[src/rtl/ps2_pkg.sv]
// Shared PS/2 definitions: host-transmit FSM states, transfer status codes, frame helpers.
package ps2_pkg;

  typedef enum logic [2:0] {
    StIdle,
    StInhibit,
    StReq,
    StRelease,
    StShift,
    StAck,
    StWaitIdle,
    StFail
  } ps2_state_e;

  typedef enum logic [1:0] {
    TxOk           = 2'd0,
    TxNoAck        = 2'd1,
    TxStartTimeout = 2'd2,
    TxXferTimeout  = 2'd3
  } ps2_tx_status_e;

  // Frame index of the stop bit; indices 0..8 are d0..d7 and parity.
  localparam logic [3:0] StopIdx = 4'd9;

  function automatic logic odd_parity(input logic [7:0] data);
    return ~^data;
  endfunction

endpackage

[src/rtl/ps2_line_filter.sv]
// Pad input conditioning: 2-FF synchronizer, stability filter, registered falling-edge pulse.
module ps2_line_filter #(
  parameter int unsigned FILTER_LEN = 8
) (
  input  logic clk,
  input  logic rst_n,
  input  logic i_raw,
  output logic o_level,
  output logic o_fall
);

  localparam int unsigned CntW = $clog2(FILTER_LEN) + 1;
  localparam logic [CntW-1:0] CntLast = CntW'(FILTER_LEN - 1);

  logic [1:0]      r_sync;
  logic [CntW-1:0] r_cnt;
  logic            r_level;
  logic            r_fall;
  logic            w_settle;

  // The synchronized value has differed from the filtered one for FILTER_LEN cycles.
  assign w_settle = (r_sync[1] != r_level) && (r_cnt == CntLast);

  always_ff @(posedge clk or negedge rst_n) begin
    if (!rst_n) begin
      r_sync  <= 2'b11;
      r_cnt   <= '0;
      r_level <= 1'b1;
      r_fall  <= 1'b0;
    end else begin
      r_sync <= {r_sync[0], i_raw};
      r_fall <= w_settle & ~r_sync[1];
      if ((r_sync[1] == r_level) || w_settle) begin
        r_cnt <= '0;
      end else begin
        r_cnt <= r_cnt + 1'b1;
      end
      if (w_settle) begin
        r_level <= r_sync[1];
      end
    end
  end

  assign o_level = r_level;
  assign o_fall  = r_fall;

endmodule

[src/rtl/ps2_host_tx.sv]
// PS/2 host-to-device command transmitter driving open-drain clock/data enables.
module ps2_host_tx
  import ps2_pkg::*;
#(
  parameter int unsigned INHIBIT_CYC  = 6000,
  parameter int unsigned START_TO_CYC = 750000,
  parameter int unsigned XFER_TO_CYC  = 100000,
  parameter int unsigned FILTER_LEN   = 8
) (
  input  logic       clk,
  input  logic       rst_n,
  input  logic       tx_valid,
  input  logic [7:0] tx_data,
  output logic       tx_ready,
  output logic       tx_done,
  output logic [1:0] tx_status,
  output logic       rx_inhibit,
  input  logic       ps2_clk_i,
  input  logic       ps2_dat_i,
  output logic       ps2_clk_oe,
  output logic       ps2_dat_oe
);

  localparam int unsigned InhW   = $clog2(INHIBIT_CYC) + 1;
  localparam int unsigned StartW = $clog2(START_TO_CYC) + 1;
  localparam int unsigned XferW  = $clog2(XFER_TO_CYC) + 1;
  localparam logic [InhW-1:0]   InhLast   = InhW'(INHIBIT_CYC - 1);
  localparam logic [StartW-1:0] StartLast = StartW'(START_TO_CYC - 1);
  localparam logic [XferW-1:0]  XferLast  = XferW'(XFER_TO_CYC - 1);

  ps2_state_e     r_state, w_state_d;
  ps2_tx_status_e r_status, w_status_d;
  logic [8:0]        r_frame, w_frame_d;
  logic [3:0]        r_idx, w_idx_d;
  logic              r_dat_oe, w_dat_oe_d;
  logic              r_clk_oe, r_done, w_done_d, r_ready, r_rx_inh;
  logic [InhW-1:0]   r_inh_cnt;
  logic [StartW-1:0] r_start_cnt;
  logic [XferW-1:0]  r_xfer_cnt;
  logic              w_clk_level, w_clk_fall, w_dat_level, w_unused_dat_fall;
  logic              w_xfer_state, w_xfer_to;

  ps2_line_filter #(.FILTER_LEN(FILTER_LEN)) u_clk_filt (
    .clk     (clk),
    .rst_n   (rst_n),
    .i_raw   (ps2_clk_i),
    .o_level (w_clk_level),
    .o_fall  (w_clk_fall)
  );

  ps2_line_filter #(.FILTER_LEN(FILTER_LEN)) u_dat_filt (
    .clk     (clk),
    .rst_n   (rst_n),
    .i_raw   (ps2_dat_i),
    .o_level (w_dat_level),
    .o_fall  (w_unused_dat_fall)
  );

  // Transfer timeout spans SHIFT, ACK and WAIT_IDLE; it starts on entry to SHIFT.
  assign w_xfer_state = (r_state == StShift) || (r_state == StAck) || (r_state == StWaitIdle);
  assign w_xfer_to    = w_xfer_state && (r_xfer_cnt == XferLast);

  always_comb begin
    w_state_d  = r_state;
    w_status_d = r_status;
    w_frame_d  = r_frame;
    w_idx_d    = r_idx;
    w_dat_oe_d = r_dat_oe;
    w_done_d   = 1'b0;
    unique case (r_state)
      StIdle: begin
        if (tx_valid) begin
          w_frame_d = {odd_parity(tx_data), tx_data};
          w_state_d = StInhibit;
        end
      end
      StInhibit: begin
        if (r_inh_cnt == InhLast) begin
          w_dat_oe_d = 1'b1;
          w_state_d  = StReq;
        end
      end
      StReq: w_state_d = StRelease;
      StRelease: begin
        if (w_clk_fall) begin
          w_dat_oe_d = ~r_frame[0];
          w_idx_d    = 4'd1;
          w_state_d  = StShift;
        end else if (r_start_cnt == StartLast) begin
          w_status_d = TxStartTimeout;
          w_dat_oe_d = 1'b0;
          w_done_d   = 1'b1;
          w_state_d  = StFail;
        end
      end
      StShift, StAck, StWaitIdle: begin
        if (w_xfer_to) begin
          w_status_d = TxXferTimeout;
          w_dat_oe_d = 1'b0;
          w_done_d   = 1'b1;
          w_state_d  = StFail;
        end else if (r_state == StShift) begin
          if (w_clk_fall) begin
            if (r_idx == StopIdx) begin
              w_dat_oe_d = 1'b0;
              w_state_d  = StAck;
            end else begin
              w_dat_oe_d = ~r_frame[r_idx];
              w_idx_d    = r_idx + 4'd1;
            end
          end
        end else if (r_state == StAck) begin
          if (w_clk_fall) begin
            w_status_d = w_dat_level ? TxNoAck : TxOk;
            w_state_d  = StWaitIdle;
          end
        end else if (w_clk_level && w_dat_level) begin
          w_done_d  = 1'b1;
          w_state_d = StIdle;
        end
      end
      StFail:  w_state_d = StIdle;
      default: w_state_d = StIdle;
    endcase
  end

  always_ff @(posedge clk or negedge rst_n) begin
    if (!rst_n) begin
      r_state     <= StIdle;
      r_status    <= TxOk;
      r_frame     <= '0;
      r_idx       <= '0;
      r_dat_oe    <= 1'b0;
      r_clk_oe    <= 1'b0;
      r_done      <= 1'b0;
      r_ready     <= 1'b1;
      r_rx_inh    <= 1'b0;
      r_inh_cnt   <= '0;
      r_start_cnt <= '0;
      r_xfer_cnt  <= '0;
    end else begin
      r_state     <= w_state_d;
      r_status    <= w_status_d;
      r_frame     <= w_frame_d;
      r_idx       <= w_idx_d;
      r_dat_oe    <= w_dat_oe_d;
      r_clk_oe    <= (w_state_d == StInhibit) || (w_state_d == StReq);
      r_done      <= w_done_d;
      r_ready     <= (w_state_d == StIdle);
      r_rx_inh    <= (w_state_d != StIdle);
      r_inh_cnt   <= ((r_state == StInhibit) && (w_state_d == StInhibit)) ?
                     r_inh_cnt + 1'b1 : '0;
      r_start_cnt <= ((r_state == StRelease) && (w_state_d == StRelease)) ?
                     r_start_cnt + 1'b1 : '0;
      r_xfer_cnt  <= (w_xfer_state && (w_state_d != StFail) && (w_state_d != StIdle)) ?
                     r_xfer_cnt + 1'b1 : '0;
    end
  end

  assign tx_ready   = r_ready;
  assign tx_done    = r_done;
  assign tx_status  = r_status;
  assign rx_inhibit = r_rx_inh;
  assign ps2_clk_oe = r_clk_oe;
  assign ps2_dat_oe = r_dat_oe;

endmodule

[config.mk]
export PLATFORM = ihp-sg13g2
export DESIGN_NAME = ps2_host_tx
export DESIGN_NICKNAME = d
export VERILOG_FILES = /design/src/rtl/ps2_pkg.sv /design/src/rtl/ps2_line_filter.sv /design/src/rtl/ps2_host_tx.sv
export SDC_FILE = /design/constraint.sdc
export NUM_CORES = 1
export LEC_CHECK = 0
export BUFFER_PORTS_ARGS = -buffer_cell sg13g2_buf_2
export CORE_MARGIN = 35
export CORE_UTILIZATION = 55
export DETAILED_ROUTE_END_ITERATION = 10
export PLACE_DENSITY = 0.78
export SETUP_SLACK_MARGIN = 0.2
export SYNTH_ARGS = -nofsm -noshare
export SYNTH_HDL_FRONTEND = slang
export SYNTH_SLANG_ARGS = --single-unit
[constraint.sdc]
create_clock -name clk -period 1.2 [get_ports clk]
set_input_delay 0.06 -clock clk [delete_from_list [all_inputs] [get_ports clk]]
set_output_delay 0.06 -clock clk [all_outputs]
set_load 0.02 [all_outputs]
---- Word level (Yosys, flattened, before mapping) ----
Cells that the tools add are included.
storage, ports and cells
  register bits after elaboration ......... 91
cells by class
  $lt $le $gt $ge ......................... 1
  equal/unequal tests ..................... 34
  multiplexer cells ....................... 48
  reduce and logical (&&, ||, !) cells .... 24
  $add $sub $neg .......................... 6
  bitwise operators ....................... 4
operators with widths
  cell                                                   count
  2-to-1 mux 3 bit                                       11
  2-to-1 mux 4 bit                                       7
  adder 21 x 1 -> 21 bit, second input constant          1
  equality test 21 x 20 -> 1 bit, second input constant  1
  2-to-1 mux 21 bit                                      1
  adder 18 x 1 -> 18 bit, second input constant          1
  equality test 18 x 17 -> 1 bit, second input constant  1
  2-to-1 mux 18 bit                                      1
  one-hot mux 3 bit (6 select lines)                     1
  2-to-1 mux 1 bit                                       15
  adder 14 x 1 -> 14 bit, second input constant          1
  equality test 14 x 13 -> 1 bit, second input constant  1
  2-to-1 mux 14 bit                                      1
  adder 4 x 1 -> 4 bit, second input constant            3
  equality test 3 x 2 -> 1 bit, second input constant    4
  equality test 3 bit, second input constant             4
  2-to-1 mux 2 bit                                       6
  inequality test 2 bit, second input constant           6
  inequality test 3 bit, second input constant           4
  AND reduction 6 bit                                    2
  equality test 4 x 3 -> 1 bit, second input constant    2
  logical AND 1 bit                                      8
  one-hot mux 4 bit (2 select lines)                     1
  XNOR reduction 8 bit                                   1
  20 further kinds                                       33

---- Depth between registers and ports, before layout ----
Gate-level depths: netlist of the first run.
  word-level depth ........................ 10
  gate-level depth with buffers ........... 9
  depth with buffers taken out ............ 6

---- By module ----
From an unflattened synthesis of the first run, not the netlist that was laid out.
unflattened totals
  cell total of the unflattened synthesis .. 459
  area, all modules ....................... 8,130.3 µm²
by module, submodules not included
  module           cells an instance  times used  area an instance (µm²)
  ps2_host_tx      411                1           7,041.6
  ps2_line_filter  24                 2           544.3

---- Worst setup path after synthesis of the first run ----
Ideal clock, no wire load.
  kind .................................... register to register
  start ................................... register r_start_cnt[1]
  end ..................................... register r_xfer_cnt[15]
  data required time ...................... 1,080 ps
  period minus slack after synthesis ...... 1,335 ps
  setup slack ............................. -135 ps
  arrival ................................. 1,215 ps
  cell stages (with the launch flop) ...... 10
  cells stage by stage .................... dfrbpq_1 > nand4_1 > buf_2 > nor4_2 > nand4_1 > and4_1 > a21o_1 > buf_8 > buf_16 > nor2_2
on the way
  longest elaborated chain between the ends .. 8
ends and longest elaborated chain
  item                                    line                text
  start, declared                         ps2_host_tx.sv:38   logic [StartW-1:0] r_start_cnt;
  start signal, assigned                  ps2_host_tx.sv:153  r_start_cnt <= ((r_state == StRelease) && (w_state_d == StRelease)) ?
  equality test 21 x 20 -> 1 bit (*)      ps2_host_tx.sv:89   end else if (r_start_cnt == StartLast) begin
  2-to-1 mux 3 bit (*)                    ps2_host_tx.sv:89
  2-to-1 mux 3 bit (*)                    ps2_host_tx.sv:85   if (w_clk_fall) begin
  one-hot mux 3 bit (6 select lines) (*)  ps2_host_tx.sv:70   unique case (r_state)
  inequality test 3 bit                   ps2_host_tx.sv:155  r_xfer_cnt <= (w_xfer_state && (w_state_d != StFail) && (w_state_d != StIdle)) ?
  logical AND 1 bit                       ps2_host_tx.sv:155
  logical AND 1 bit (*)                   ps2_host_tx.sv:155
  2-to-1 mux 18 bit (*)                   ps2_host_tx.sv:155
  end signal, assigned                    ps2_host_tx.sv:155
  end, declared                           ps2_host_tx.sv:39   logic [XferW-1:0] r_xfer_cnt;
Mark *: on every way between the ends. The rest lies on a longest branch, timed or not.
A chain may end at the register's enable or synchronous reset.

---- Worst setup path in the final report of the first run ----
  start ................................... register r_state[0]
  end ..................................... register r_xfer_cnt[17]
on the way
  longest elaborated chain between the ends .. 10
ends and longest elaborated chain
  item                                    line                text
  start, declared                         ps2_host_tx.sv:31   ps2_state_e r_state, w_state_d;
  start signal, assigned                  ps2_host_tx.sv:129  r_state <= StIdle;
  start signal, assigned                  ps2_host_tx.sv:142  r_state <= w_state_d;
  equality test 3 bit (on tied branches)  -
  logical OR 1 bit (2 in series)          ps2_host_tx.sv:60   assign w_xfer_state = (r_state == StShift) || (r_state == StAck) || (r_state == StWaitIdle);
  logical AND 1 bit                       ps2_host_tx.sv:61   assign w_xfer_to = w_xfer_state && (r_xfer_cnt == XferLast);
  2-to-1 mux 3 bit                        ps2_host_tx.sv:97   if (w_xfer_to) begin
  one-hot mux 3 bit (6 select lines)      ps2_host_tx.sv:70
  inequality test 3 bit                   ps2_host_tx.sv:155
  logical AND 1 bit                       ps2_host_tx.sv:155
  logical AND 1 bit (*)                   ps2_host_tx.sv:155
  2-to-1 mux 18 bit (*)                   ps2_host_tx.sv:155
Marked as above.

==> results of run 1 <==
## metal layers
metal | GRT usage, % | routed length, µm | up-vias
Metal3 | 7.337 | 5594 | 99
Metal4 | 0.2129 | 622 | 0
Metal5 | 0 | 0 | -
Metal1 | - | - | 1953
Metal2 | 15.03 | 8727 | 1642
## flip-flops by register name, summed over array words and instances, names as in the netlist, 2 cells and up
signal,count
u_dat_filt.r_sync,2
r_state,3
r_xfer_cnt,18
u_clk_filt.r_cnt,4
r_frame,9
r_idx,4
r_inh_cnt,14
u_dat_filt.r_cnt,4
r_start_cnt,21
u_clk_filt.r_sync,2
tx_status,2
## final timing paths
kind	startpoint	end	slack, ns	depth (start not counted)
setup / recovery	r_state[0]	r_xfer_cnt[17]	-0.06	8
hold reg to reg	u_clk_filt.r_sync[0]	u_clk_filt.r_sync[1]	0.19	0
setup reg to reg	r_state[0]	r_xfer_cnt[17]	-0.06	8
max in group asynchronous	rst_n	r_inh_cnt[4]	0.40	4
hold / removal	tx_valid	ps2_clk_oe	0.18	6
min in group asynchronous	rst_n	r_start_cnt[8]	0.30	2
## stage by stage
| step | power [W] | util, % | cell area, µm² | cells |
|---|---|---|---|---|
| floorplan | 0.004435 | - | 8461 | 464 |
| global placement | 0.004549 | 63.90 | 9165 | 568 |
| detailed placement | 0.004566 | 63.90 | 9165 | 568 |
| CTS | 0.006443 | 71.97 | 10320 | 635 |
| global route | 0.006592 | 73.06 | 10480 | 642 |
| finish | 0.006415 | 73.06 | 10480 | 642 |
## power groups by stage
stage | Sequential [W] | Combinational [W] | Clock, W
6_report | 0.00427 | 0.000280 | 0.00187
2_1_floorplan | 0.00431 | 0.000129 | 0
5_1_grt | 0.00427 | 0.000311 | 0.00201
4_1_cts | 0.00426 | 0.000282 | 0.00190
3_3_place_gp | 0.00430 | 0.000249 | 0
3_5_place_dp | 0.00431 | 0.000258 | 0
## Yosys cell counts, drive strengths merged, types with 7 or more instances
library cell	count
nor2b	10
nor2	86
nand2b	11
nand2	36
buf	25
nor4	12
and4	7
dfrbpq	91
inv	20
xnor2	35
nor3	9
xor2	28
nand4	13
nand3	27
mux2	12
o21ai	10
## worst max-delay path, stage by stage, from the launching register on
cell      delay [ns]
dfrbpq_2        0.20
buf_8           0.09
nor2b_1         0.08
nand4_1         0.14
a21o_1          0.18
and4_1          0.11
a21o_2          0.18
buf_8           0.11
nor2_2          0.05
## final cells by class
class | count | share of cell area (%)
sequential | 91 | 42.75
multi-input combinational | 328 | 35.45
timing repair buffer | 172 | 16.14
clock buffer | 26 | 4.364
inverter | 20 | 1.039
clock inverter | 5 | 0.2597
## what timing repair did
item,CTS,global route
hold endpoints to repair,11,0
resized for setup,62,19
pin swaps,42,21
hold buffers,11,0
setup buffers,25,7
setup endpoints to repair,71,74
## cells by family after synthesis
logic type | count (synthesis) | synth area share (%)
flip-flops | 91 | 53.91
XOR/XNOR | 63 | 11.06
AND/OR/NAND/NOR | 228 | 24.53
multiplexers | 13 | 3.093
buffers and inverters | 45 | 4.454
AO/OA/AOI/OAI | 24 | 2.961
## cell usage in the layout, fill, tap and decap left out, types with 12 or more instances in the layout
| cell type | count |
|---|---|
| buf_1 | 117 |
| dfrbpq_1 | 79 |
| nor2_2 | 52 |
| xnor2_1 | 35 |
| buf_2 | 35 |
| nor2_1 | 34 |
| nand2_1 | 31 |
| buf_8 | 29 |
| xor2_1 | 28 |
| nand3_1 | 27 |
| inv_1 | 25 |
| nand4_1 | 13 |
| mux2_1 | 12 |
| dfrbpq_2 | 12 |
==> out/results.txt, run 1 <==
RSZ-0062 raised after global routing: yes
max-fanout violation count: 1
GRT Util Overall: 5.434%
number of synthesized register bits: 91
RePlAce Congestion: 0.4780
Worst Clk Skew: 0.007844 ns
n_taps: 0
FF+latch area: 4480 µm²
dpl ws: -0.03511 ns
Clock Sinks: 91
final setup fails: 37
antenna viol nets, final: 0
synth top area cells: dfrbpq_1 (54%), nor2_1 (6.7%), xnor2_1 (6.1%), xor2_1 (4.9%), nand2_1 (3.2%)
Netlist Area Pre-Place: 8270 µm²
fin worst setup slack: -0.05516 ns
die area: 37100 µm²
# DRC: 0
Rel. slew slack: 86.46%
hold crit path type: input port to flip-flop
Area Overhead vs Synth: 26.70%
failing checks: max-fanout violations, negative setup slack
WP data required: 1.42 ns
Switching Power: 0.0009641 W
Clock Tree Root: buf_4
Antenna Cells: 0
Sequential Power Share: 66.5%
htree depth: 4
initial antenna violation count: 0
Worst Hold Slack: 0.1838 ns
global-route wire length before repair: 23.67 mm
power share of the combinational group: 4.4%
Core Footprint: 14340 µm²
clock latency on the worst-skew pair: 0.34 ns
maximum root-to-sink buffer count: 2
clock-pin slew on the worst setup and hold paths: 0.04 ns
Final Cycle Share: 104.6%
WL/cell: 23.28 µm
CP Max Fanout: 8
register area share after synthesis: 53.91%
Vias/cell: 5.754
startpoint types: flip-flop
Die Ht: 192.6 µm
P_leak: 316.7 nW
Pre-antenna DRT Iters: 4
fmax: 796.7 MHz
Vias: 3694
largest net degree at the start of global routing: 17
Slew Limit Fails: 0
initial DRC count: 172
syn avg cell area: 17.82 µm²
Final Hold Violating Endpoints: 0
Crit Path Class: flip-flop to flip-flop
Slew @ Worst Pin: 0.3394 ns
Synth Instances: 464
area of the multi-input gates: 3714 µm²
CTS Buf Count: 17
Top FF cell, synth: dfrbpq_1
sw frac: 15.03%
internal power: 0.005450 W
critical path capture point type: flip-flop
Ports: 20
Yosys top cell by area: dfrbpq_1
number of global-route vias before repair: 3757
PD cells: 612.2 nW/µm²
status: finished, violations left
hpwl dp: 10.15 mm
Synthesized Nets: 477
setup tns final: -1.260 ns
Synth top area share: 53.91%
CTS tree: built
initial core utilization: 57.66%
Max-Cap Viols: 0
Detailed Route WL: 14.94 mm
Synth Warn #: 1
Clock Power Share: 29.1%
I/O Buffers: 19
min cycle time layout: 1.255 ns
Netlist cell types: 31
Layout Nets: 643
Die W: 192.6 µm
row count: 31
worst vdd ir: 12.68 mV
fraction of final layout cells sized beyond drive strength 1: 24.61%
Fillers: 597
Overflow after GRT: 0
Arr. time, crit path: 1.48 ns
Power figures use the tool's default switching activity.
==> run 2: changes to the inputs <==
BUFFER_PORTS_ARGS = -buffer_cell sg13g2_buf_1   (was -buffer_cell sg13g2_buf_2)
CORE_UTILIZATION = 61   (was 55)
PLACE_DENSITY = 0.82   (was 0.78)
clock period = 1.4 ns   (was 1.2 ns; I/O delays follow)
==> out/results.txt, run 2 (synthesized netlist as in run 1, its figures left out) <==
sw frac: 15.07% (+0.042 points)
status: finished, violations left
clock-pin slew on the worst setup and hold paths: 0.04 ns (about the same)
min cycle time layout: 1.377 ns (+0.1222 ns)
worst r2r src: r_state[0]
Rel. slew slack: 83.67% (-2.8 points)
Detailed Route WL: 14.54 mm (-2.7%)
row count: 30 (-3.2%)
PnR Total Power: 0.005489 W (-14%)
# DRC: 0 (unchanged)
failing checks: max-fanout violations
Final Hold Violating Endpoints: 0 (unchanged)
Vias: 3693 (-0.027%)
Clock Power Share: 29.3% (+0.2 points)
Layout Nets: 598 (-7.0%)
hpwl dp: 9.701 mm (-4.4%)
Ports: 20 (unchanged)
biggest registers after layout: r_start_cnt (21), r_xfer_cnt (18), r_inh_cnt (14)
most frequent cells in the layout: buf_1 (100), dfrbpq_1 (77), nor2_1 (55)
initial DRC count: 227 (+32%)
most common cell after layout, fill and taps aside: buf_1
fmax: 726.0 MHz (-8.9%)
Sequential Power Share: 66.9% (+0.4 points)
critical path capture point type: flip-flop
antenna viol nets, final: 0 (unchanged)
Switching Power: 0.0008273 W (-14%)
RSZ-0062 raised after global routing: yes
Final Cycle Share: 98.39% (-6.2 points)
Slew @ Worst Pin: 0.4096 ns (+0.07012 ns)
WL/cell: 24.32 µm (+4.5%)
number of global-route vias before repair: 3568 (-5.0%)
die area: 34760 µm² (-6.3%)
I/O Buffers: 19 (unchanged)
Vias/cell: 6.176 (+7.3%)
CTS tree: built
Most flops, register: r_start_cnt
CTS Buf Count: 17 (unchanged)
PD cells: 558.8 nW/µm² (-8.7%)
Crit Path Class: flip-flop to flip-flop
largest net degree at the start of global routing: 17 (unchanged)
Worst Hold Slack: 0.07726 ns (-0.1066 ns)
CP Max Fanout: 7 (-1)
htree depth: 4 (unchanged)
internal power: 0.004662 W (-14%)
Arr. time, crit path: 1.59 ns (+0.11 ns)
P_leak: 279.5 nW (-12%)
initial antenna violation count: 0 (unchanged)
startpoint types: flip-flop
Slew Limit Fails: 0 (unchanged)
Clock Tree Root: buf_4
Area Overhead vs Synth: 18.78%
maximum root-to-sink buffer count: 2 (unchanged)
Largest register FFs: 21 (unchanged)
clock latency on the worst-skew pair: 0.34 ns (about the same)
Die W: 186.4 µm (-3.2%)
max-fanout violation count: 1 (unchanged)
Reg2Reg Setup Slack: 0.02 ns (+0.08 ns)
worst vdd ir: 10.40 mV (-18%)
Max-Cap Viols: 0 (unchanged)
final setup fails: 0 (-100%)
n_taps: 0 (unchanged)
power share of the combinational group: 3.8% (-0.6 points)
hold crit path type: input port to async pin
r2r worst-path depth: 8 (unchanged)
fraction of final layout cells sized beyond drive strength 1: 17.56% (-7.1 points)
WP data required: 1.62 ns (+0.20 ns)
Overflow after GRT: 0 (unchanged)
global-route wire length before repair: 22.47 mm (-5.1%)
Worst Clk Skew: 0.01086 ns (+0.003019 ns)
initial core utilization: 62.78% (+5.1 points)
Pre-antenna DRT Iters: 4 (unchanged)
GRT Util Overall: 5.484% (+0.051 points)
Antenna Cells: 0 (unchanged)
Core Footprint: 13170 µm² (-8.2%)
Clock Sinks: 91 (unchanged)
RePlAce Congestion: 0.4917 (+2.9%)
Reg-to-Reg End: r_start_cnt[6]
Die Ht: 186.4 µm (-3.2%)
## run 2: cell types whose count changed in the layout (fill, tap and decap cells not counted), moves of 2 or more
| cell | delta |
|---|---|
| buf_1 | -17 |
| buf_2 | -15 |
| buf_4 | -3 |
| buf_8 | -7 |
| dfrbpq_1 | -2 |
| dfrbpq_2 | +2 |
| nand2_1 | +4 |
| nand2_2 | -4 |
| nor2_1 | +21 |
| nor2_2 | -21 |
| nor4_1 | +3 |
| nor4_2 | -3 |
## run 2: area by class of cell
type	count	area (µm²)
fillers	510	3349
clock buffers	27	464.5
multi-input cells	328	3585
flip-flops and latches	91	4483
clock inverters	5	27.22
inverters	20	108.9
repair buffers	127	1154
## run 2: what timing repair did
item | 4_1_cts | 5_1_grt
endpoints found under the hold margin | 10 | 0
hold buffers | 10 | 0
endpoints found under the setup margin | 61 | 71
setup buffers | 27 | 17
gates resized for setup | 37 | 26
pin swaps | 35 | 18
## run 2: worst max path at each step
stage                       from         endpoint  slack [ns]  cells past startpoint
2_1_floorplan         r_state[2]   r_xfer_cnt[15]        0.12                      9
3_3_place_gp   u_clk_filt.o_fall   r_start_cnt[0]        0.07                      5
5_1_grt               r_state[0]   r_start_cnt[6]       -0.08                      8
4_1_cts           r_start_cnt[3]   r_start_cnt[6]        0.06                      9
3_5_place_dp      r_start_cnt[0]  r_start_cnt[20]       -0.03                      8
6_report              r_state[0]   r_start_cnt[6]        0.02                      8
## run 2: power by group through the flow
stage	combinational, W	sequential (W)	clock, W
5_1_grt	0.000226	0.00368	0.00175
3_5_place_dp	0.000186	0.00371	0
4_1_cts	0.000205	0.00367	0.00163
6_report	0.000206	0.00367	0.00161
2_1_floorplan	0.000111	0.00369	0
3_3_place_gp	0.000177	0.00370	0
## run 2: through the flow
step           setup slack, ns  utilization (%)  std cells  cell area, µm²  setup TNS [ns]
6_report               0.02260            74.57        598            9823               0
5_1_grt               -0.08101            74.57        598            9823          -1.798
4_1_cts                0.06318            72.92        581            9605               0
3_5_place_dp          -0.03081            65.33        512            8606        -0.03787
3_3_place_gp           0.06674            65.33        512            8606               0
2_1_floorplan           0.1167                -        464            8295               0
## run 2: layer usage
metal / GRT usage (%) / vias up / routed length (µm)
Metal1: - / 1874 / -
Metal4: 0.05116 / 0 / 881
Metal2: 15.29 / 1661 / 8171
Metal5: 0 / - / 0
Metal3: 7.458 / 158 / 5490
## run 2: worst max-delay path: stages (launching register included)
cell	delay [ns]
dfrbpq_2	0.21
nand3b_1	0.18
nor4_2	0.14
nand4_1	0.18
buf_1	0.11
buf_2	0.08
nand4_1	0.13
buf_4	0.18
nor2_1	0.05
==> run 3: changes to the inputs <==
CORE_UTILIZATION = 60   (was 61)
PLACE_DENSITY = 0.81   (was 0.82)
==> out/results.txt, run 3 (synthesized netlist as in run 1, its figures left out) <==
CTS Buf Count: 17 (unchanged)
fin area: 9629 µm² (-2.0%)
Final Hold Violating Endpoints: 0 (unchanged)
n_taps: 0 (unchanged)
Area Overhead vs Synth: 16.43%
Vias: 3551 (-3.8%)
Slew @ Worst Pin: 0.2489 ns (-0.1607 ns)
hold crit path type: input port to flip-flop
Crit Path Class: flip-flop to flip-flop
initial core utilization: 62.27% (-0.51 points)
biggest registers after layout: r_start_cnt (21), r_xfer_cnt (18), r_inh_cnt (14)
Slew Limit Fails: 0 (unchanged)
Fillers: 560 (+9.8%)
Rel. slew slack: 90.07% (+6.4 points)
hpwl dp: 9.489 mm (-2.2%)
Core Footprint: 13280 µm² (+0.83%)
I/O Buffers: 19 (unchanged)
final setup fails: 0 (unchanged)
Most flops, register: r_start_cnt
WP data required: 1.62 ns (about the same)
row count: 30 (unchanged)
Die Ht: 187.4 µm (+0.52%)
PD cells: 570.5 nW/µm² (+2.1%)
worst vdd ir: 7.094 mV (-32%)
setup tns final: 0 ns (unchanged)
max-fanout violation count: 1 (unchanged)
CP startpoint: r_state[2]
worst r2r src: r_state[2]
# DRC: 0 (unchanged)
placed cell areas: 8566 µm² (-0.46%)
RePlAce Congestion: 0.4926 (+0.18%)
initial DRC count: 194 (-15%)
largest net degree at the start of global routing: 17 (unchanged)
Clock Sinks: 91 (unchanged)
initial antenna violation count: 0 (unchanged)
global-route wire length before repair: 22.07 mm (-1.8%)
Reg2Reg Setup Slack: 0.09 ns (+0.07 ns)
Detailed Route WL: 13.60 mm (-6.5%)
Largest register FFs: 21 (unchanged)
Vias/cell: 6.101 (-1.2%)
Worst Clk Skew: 0.005959 ns (-0.004905 ns)
die area: 35120 µm² (+1.0%)
Final Instance Count excl. Fillers: 582 (-2.7%)
number of global-route vias before repair: 3640 (+2.0%)
Pre-antenna DRT Iters: 4 (unchanged)
P_leak: 288.8 nW (+3.3%)
Layout Nets: 582 (-2.7%)
most frequent cells in the layout: buf_1 (89), dfrbpq_1 (82), nor2_1 (66)
CTS tree: built
clock-pin slew on the worst setup and hold paths: 0.04 ns (about the same)
CP Max Fanout: 8 (+1)
Die W: 187.4 µm (+0.52%)
antenna viol nets, final: 0 (unchanged)
Antenna Cells: 0 (unchanged)
Ports: 20 (unchanged)
Metal3 wire length: 5.419 mm (-1.3%)
fraction of final layout cells sized beyond drive strength 1: 14.78% (-2.8 points)
most common cell after layout, fill and taps aside: buf_1
status: finished, violations left
maximum root-to-sink buffer count: 2 (unchanged)
Post-Place Cells: 511 (-0.20%)
Max-Cap Viols: 0 (unchanged)
RSZ-0062 raised after global routing: yes
Routed Metal4 length: 483 µm (-45%)
Clock Tree Root: buf_4
Final Cycle Share: 93.44% (-5.0 points)
Arr. time, crit path: 1.52 ns (-0.07 ns)
Critical Path Sink: r_xfer_cnt[3]
min cycle time layout: 1.308 ns (-0.06931 ns)
critical path capture point type: flip-flop
clock latency on the worst-skew pair: 0.34 ns (about the same)
startpoint types: flip-flop
WL/cell: 23.36 µm (-3.9%)
htree depth: 4 (unchanged)
GRT Util Overall: 5.176% (-0.31 points)
Reg-to-Reg End: r_xfer_cnt[3]
failing checks: max-fanout violations
fmax: 764.5 MHz (+5.3%)
hold path start: tx_valid
Overflow after GRT: 0 (unchanged)
wl on Metal2: 7.686 mm (-5.9%)
r2r worst-path depth: 8 (unchanged)
[run 3: how the worst min path moves through the flow]
| stage | endpoint | cells after the start | slack (ns) |
|---|---|---|---|
| 6_report | r_state[0] | 3 | 0.05 |
| 5_1_grt | r_state[0] | 3 | 0.01 |
| 4_1_cts | r_state[0] | 3 | 0.009 |
| 2_1_floorplan | u_clk_filt.r_sync[0] | 1 | 0.12 |
| 3_3_place_gp | u_clk_filt.r_sync[0] | 2 | 0.18 |
| 3_5_place_dp | u_dat_filt.r_sync[0] | 2 | 0.18 |
[run 3: layout make-up]
class                   instances  area (µm²)  area share, %
clock buffers                  27       464.5          4.824
clock inverters                 5       27.22         0.2826
inverters                      20       108.9          1.131
multi-input cells             328        3569          37.06
flip-flops and latches         91        4474          46.47
repair buffers                111       985.2          10.23
[run 3: stage by stage]
stage               setup WS, ns  util (%)  hold WS, ns  power [W]
finish                   0.09191     72.50      0.05107   0.005493
global route           -0.007053     72.50      0.01402   0.005638
CTS                       0.1584     71.71     0.009060   0.005516
detailed placement     -0.001804     64.49       0.1797   0.003889
global placement         0.05495     64.49       0.1788   0.003877
floorplan                 0.1167         -       0.1208   0.003800
[run 3: timing repair]
item,CTS,global route
setup buffers,21,8
gates resized for setup,33,14
setup endpoints to repair,70,70
pin swaps,30,18
endpoints found under the hold margin,10,0
hold buffers,10,0
[run 3: routing by layer]
| layer | track usage (%) | part of all wire [%] |
|---|---|---|
| Metal2 | 13.49 | 57 |
| Metal3 | 7.730 | 40 |
| Metal4 | 0.09721 | 3.6 |
| Metal5 | 0 | 0.044 |
[run 3: power breakdown]
part,switching (W),total (W),internal (W)
clock,0.000671,0.00162,0.000952
sequential,0.0000574,0.00367,0.00361
combinational,0.000106,0.000202,0.0000964
[run 3: critical path, cell delays in order (launching register included)]
cell      delay, ns
dfrbpq_2       0.21
nand3b_1       0.19
buf_2          0.14
inv_1          0.09
a22oi_1        0.10
and4_1         0.12
a21o_2         0.18
buf_8          0.11
nor2_2         0.05
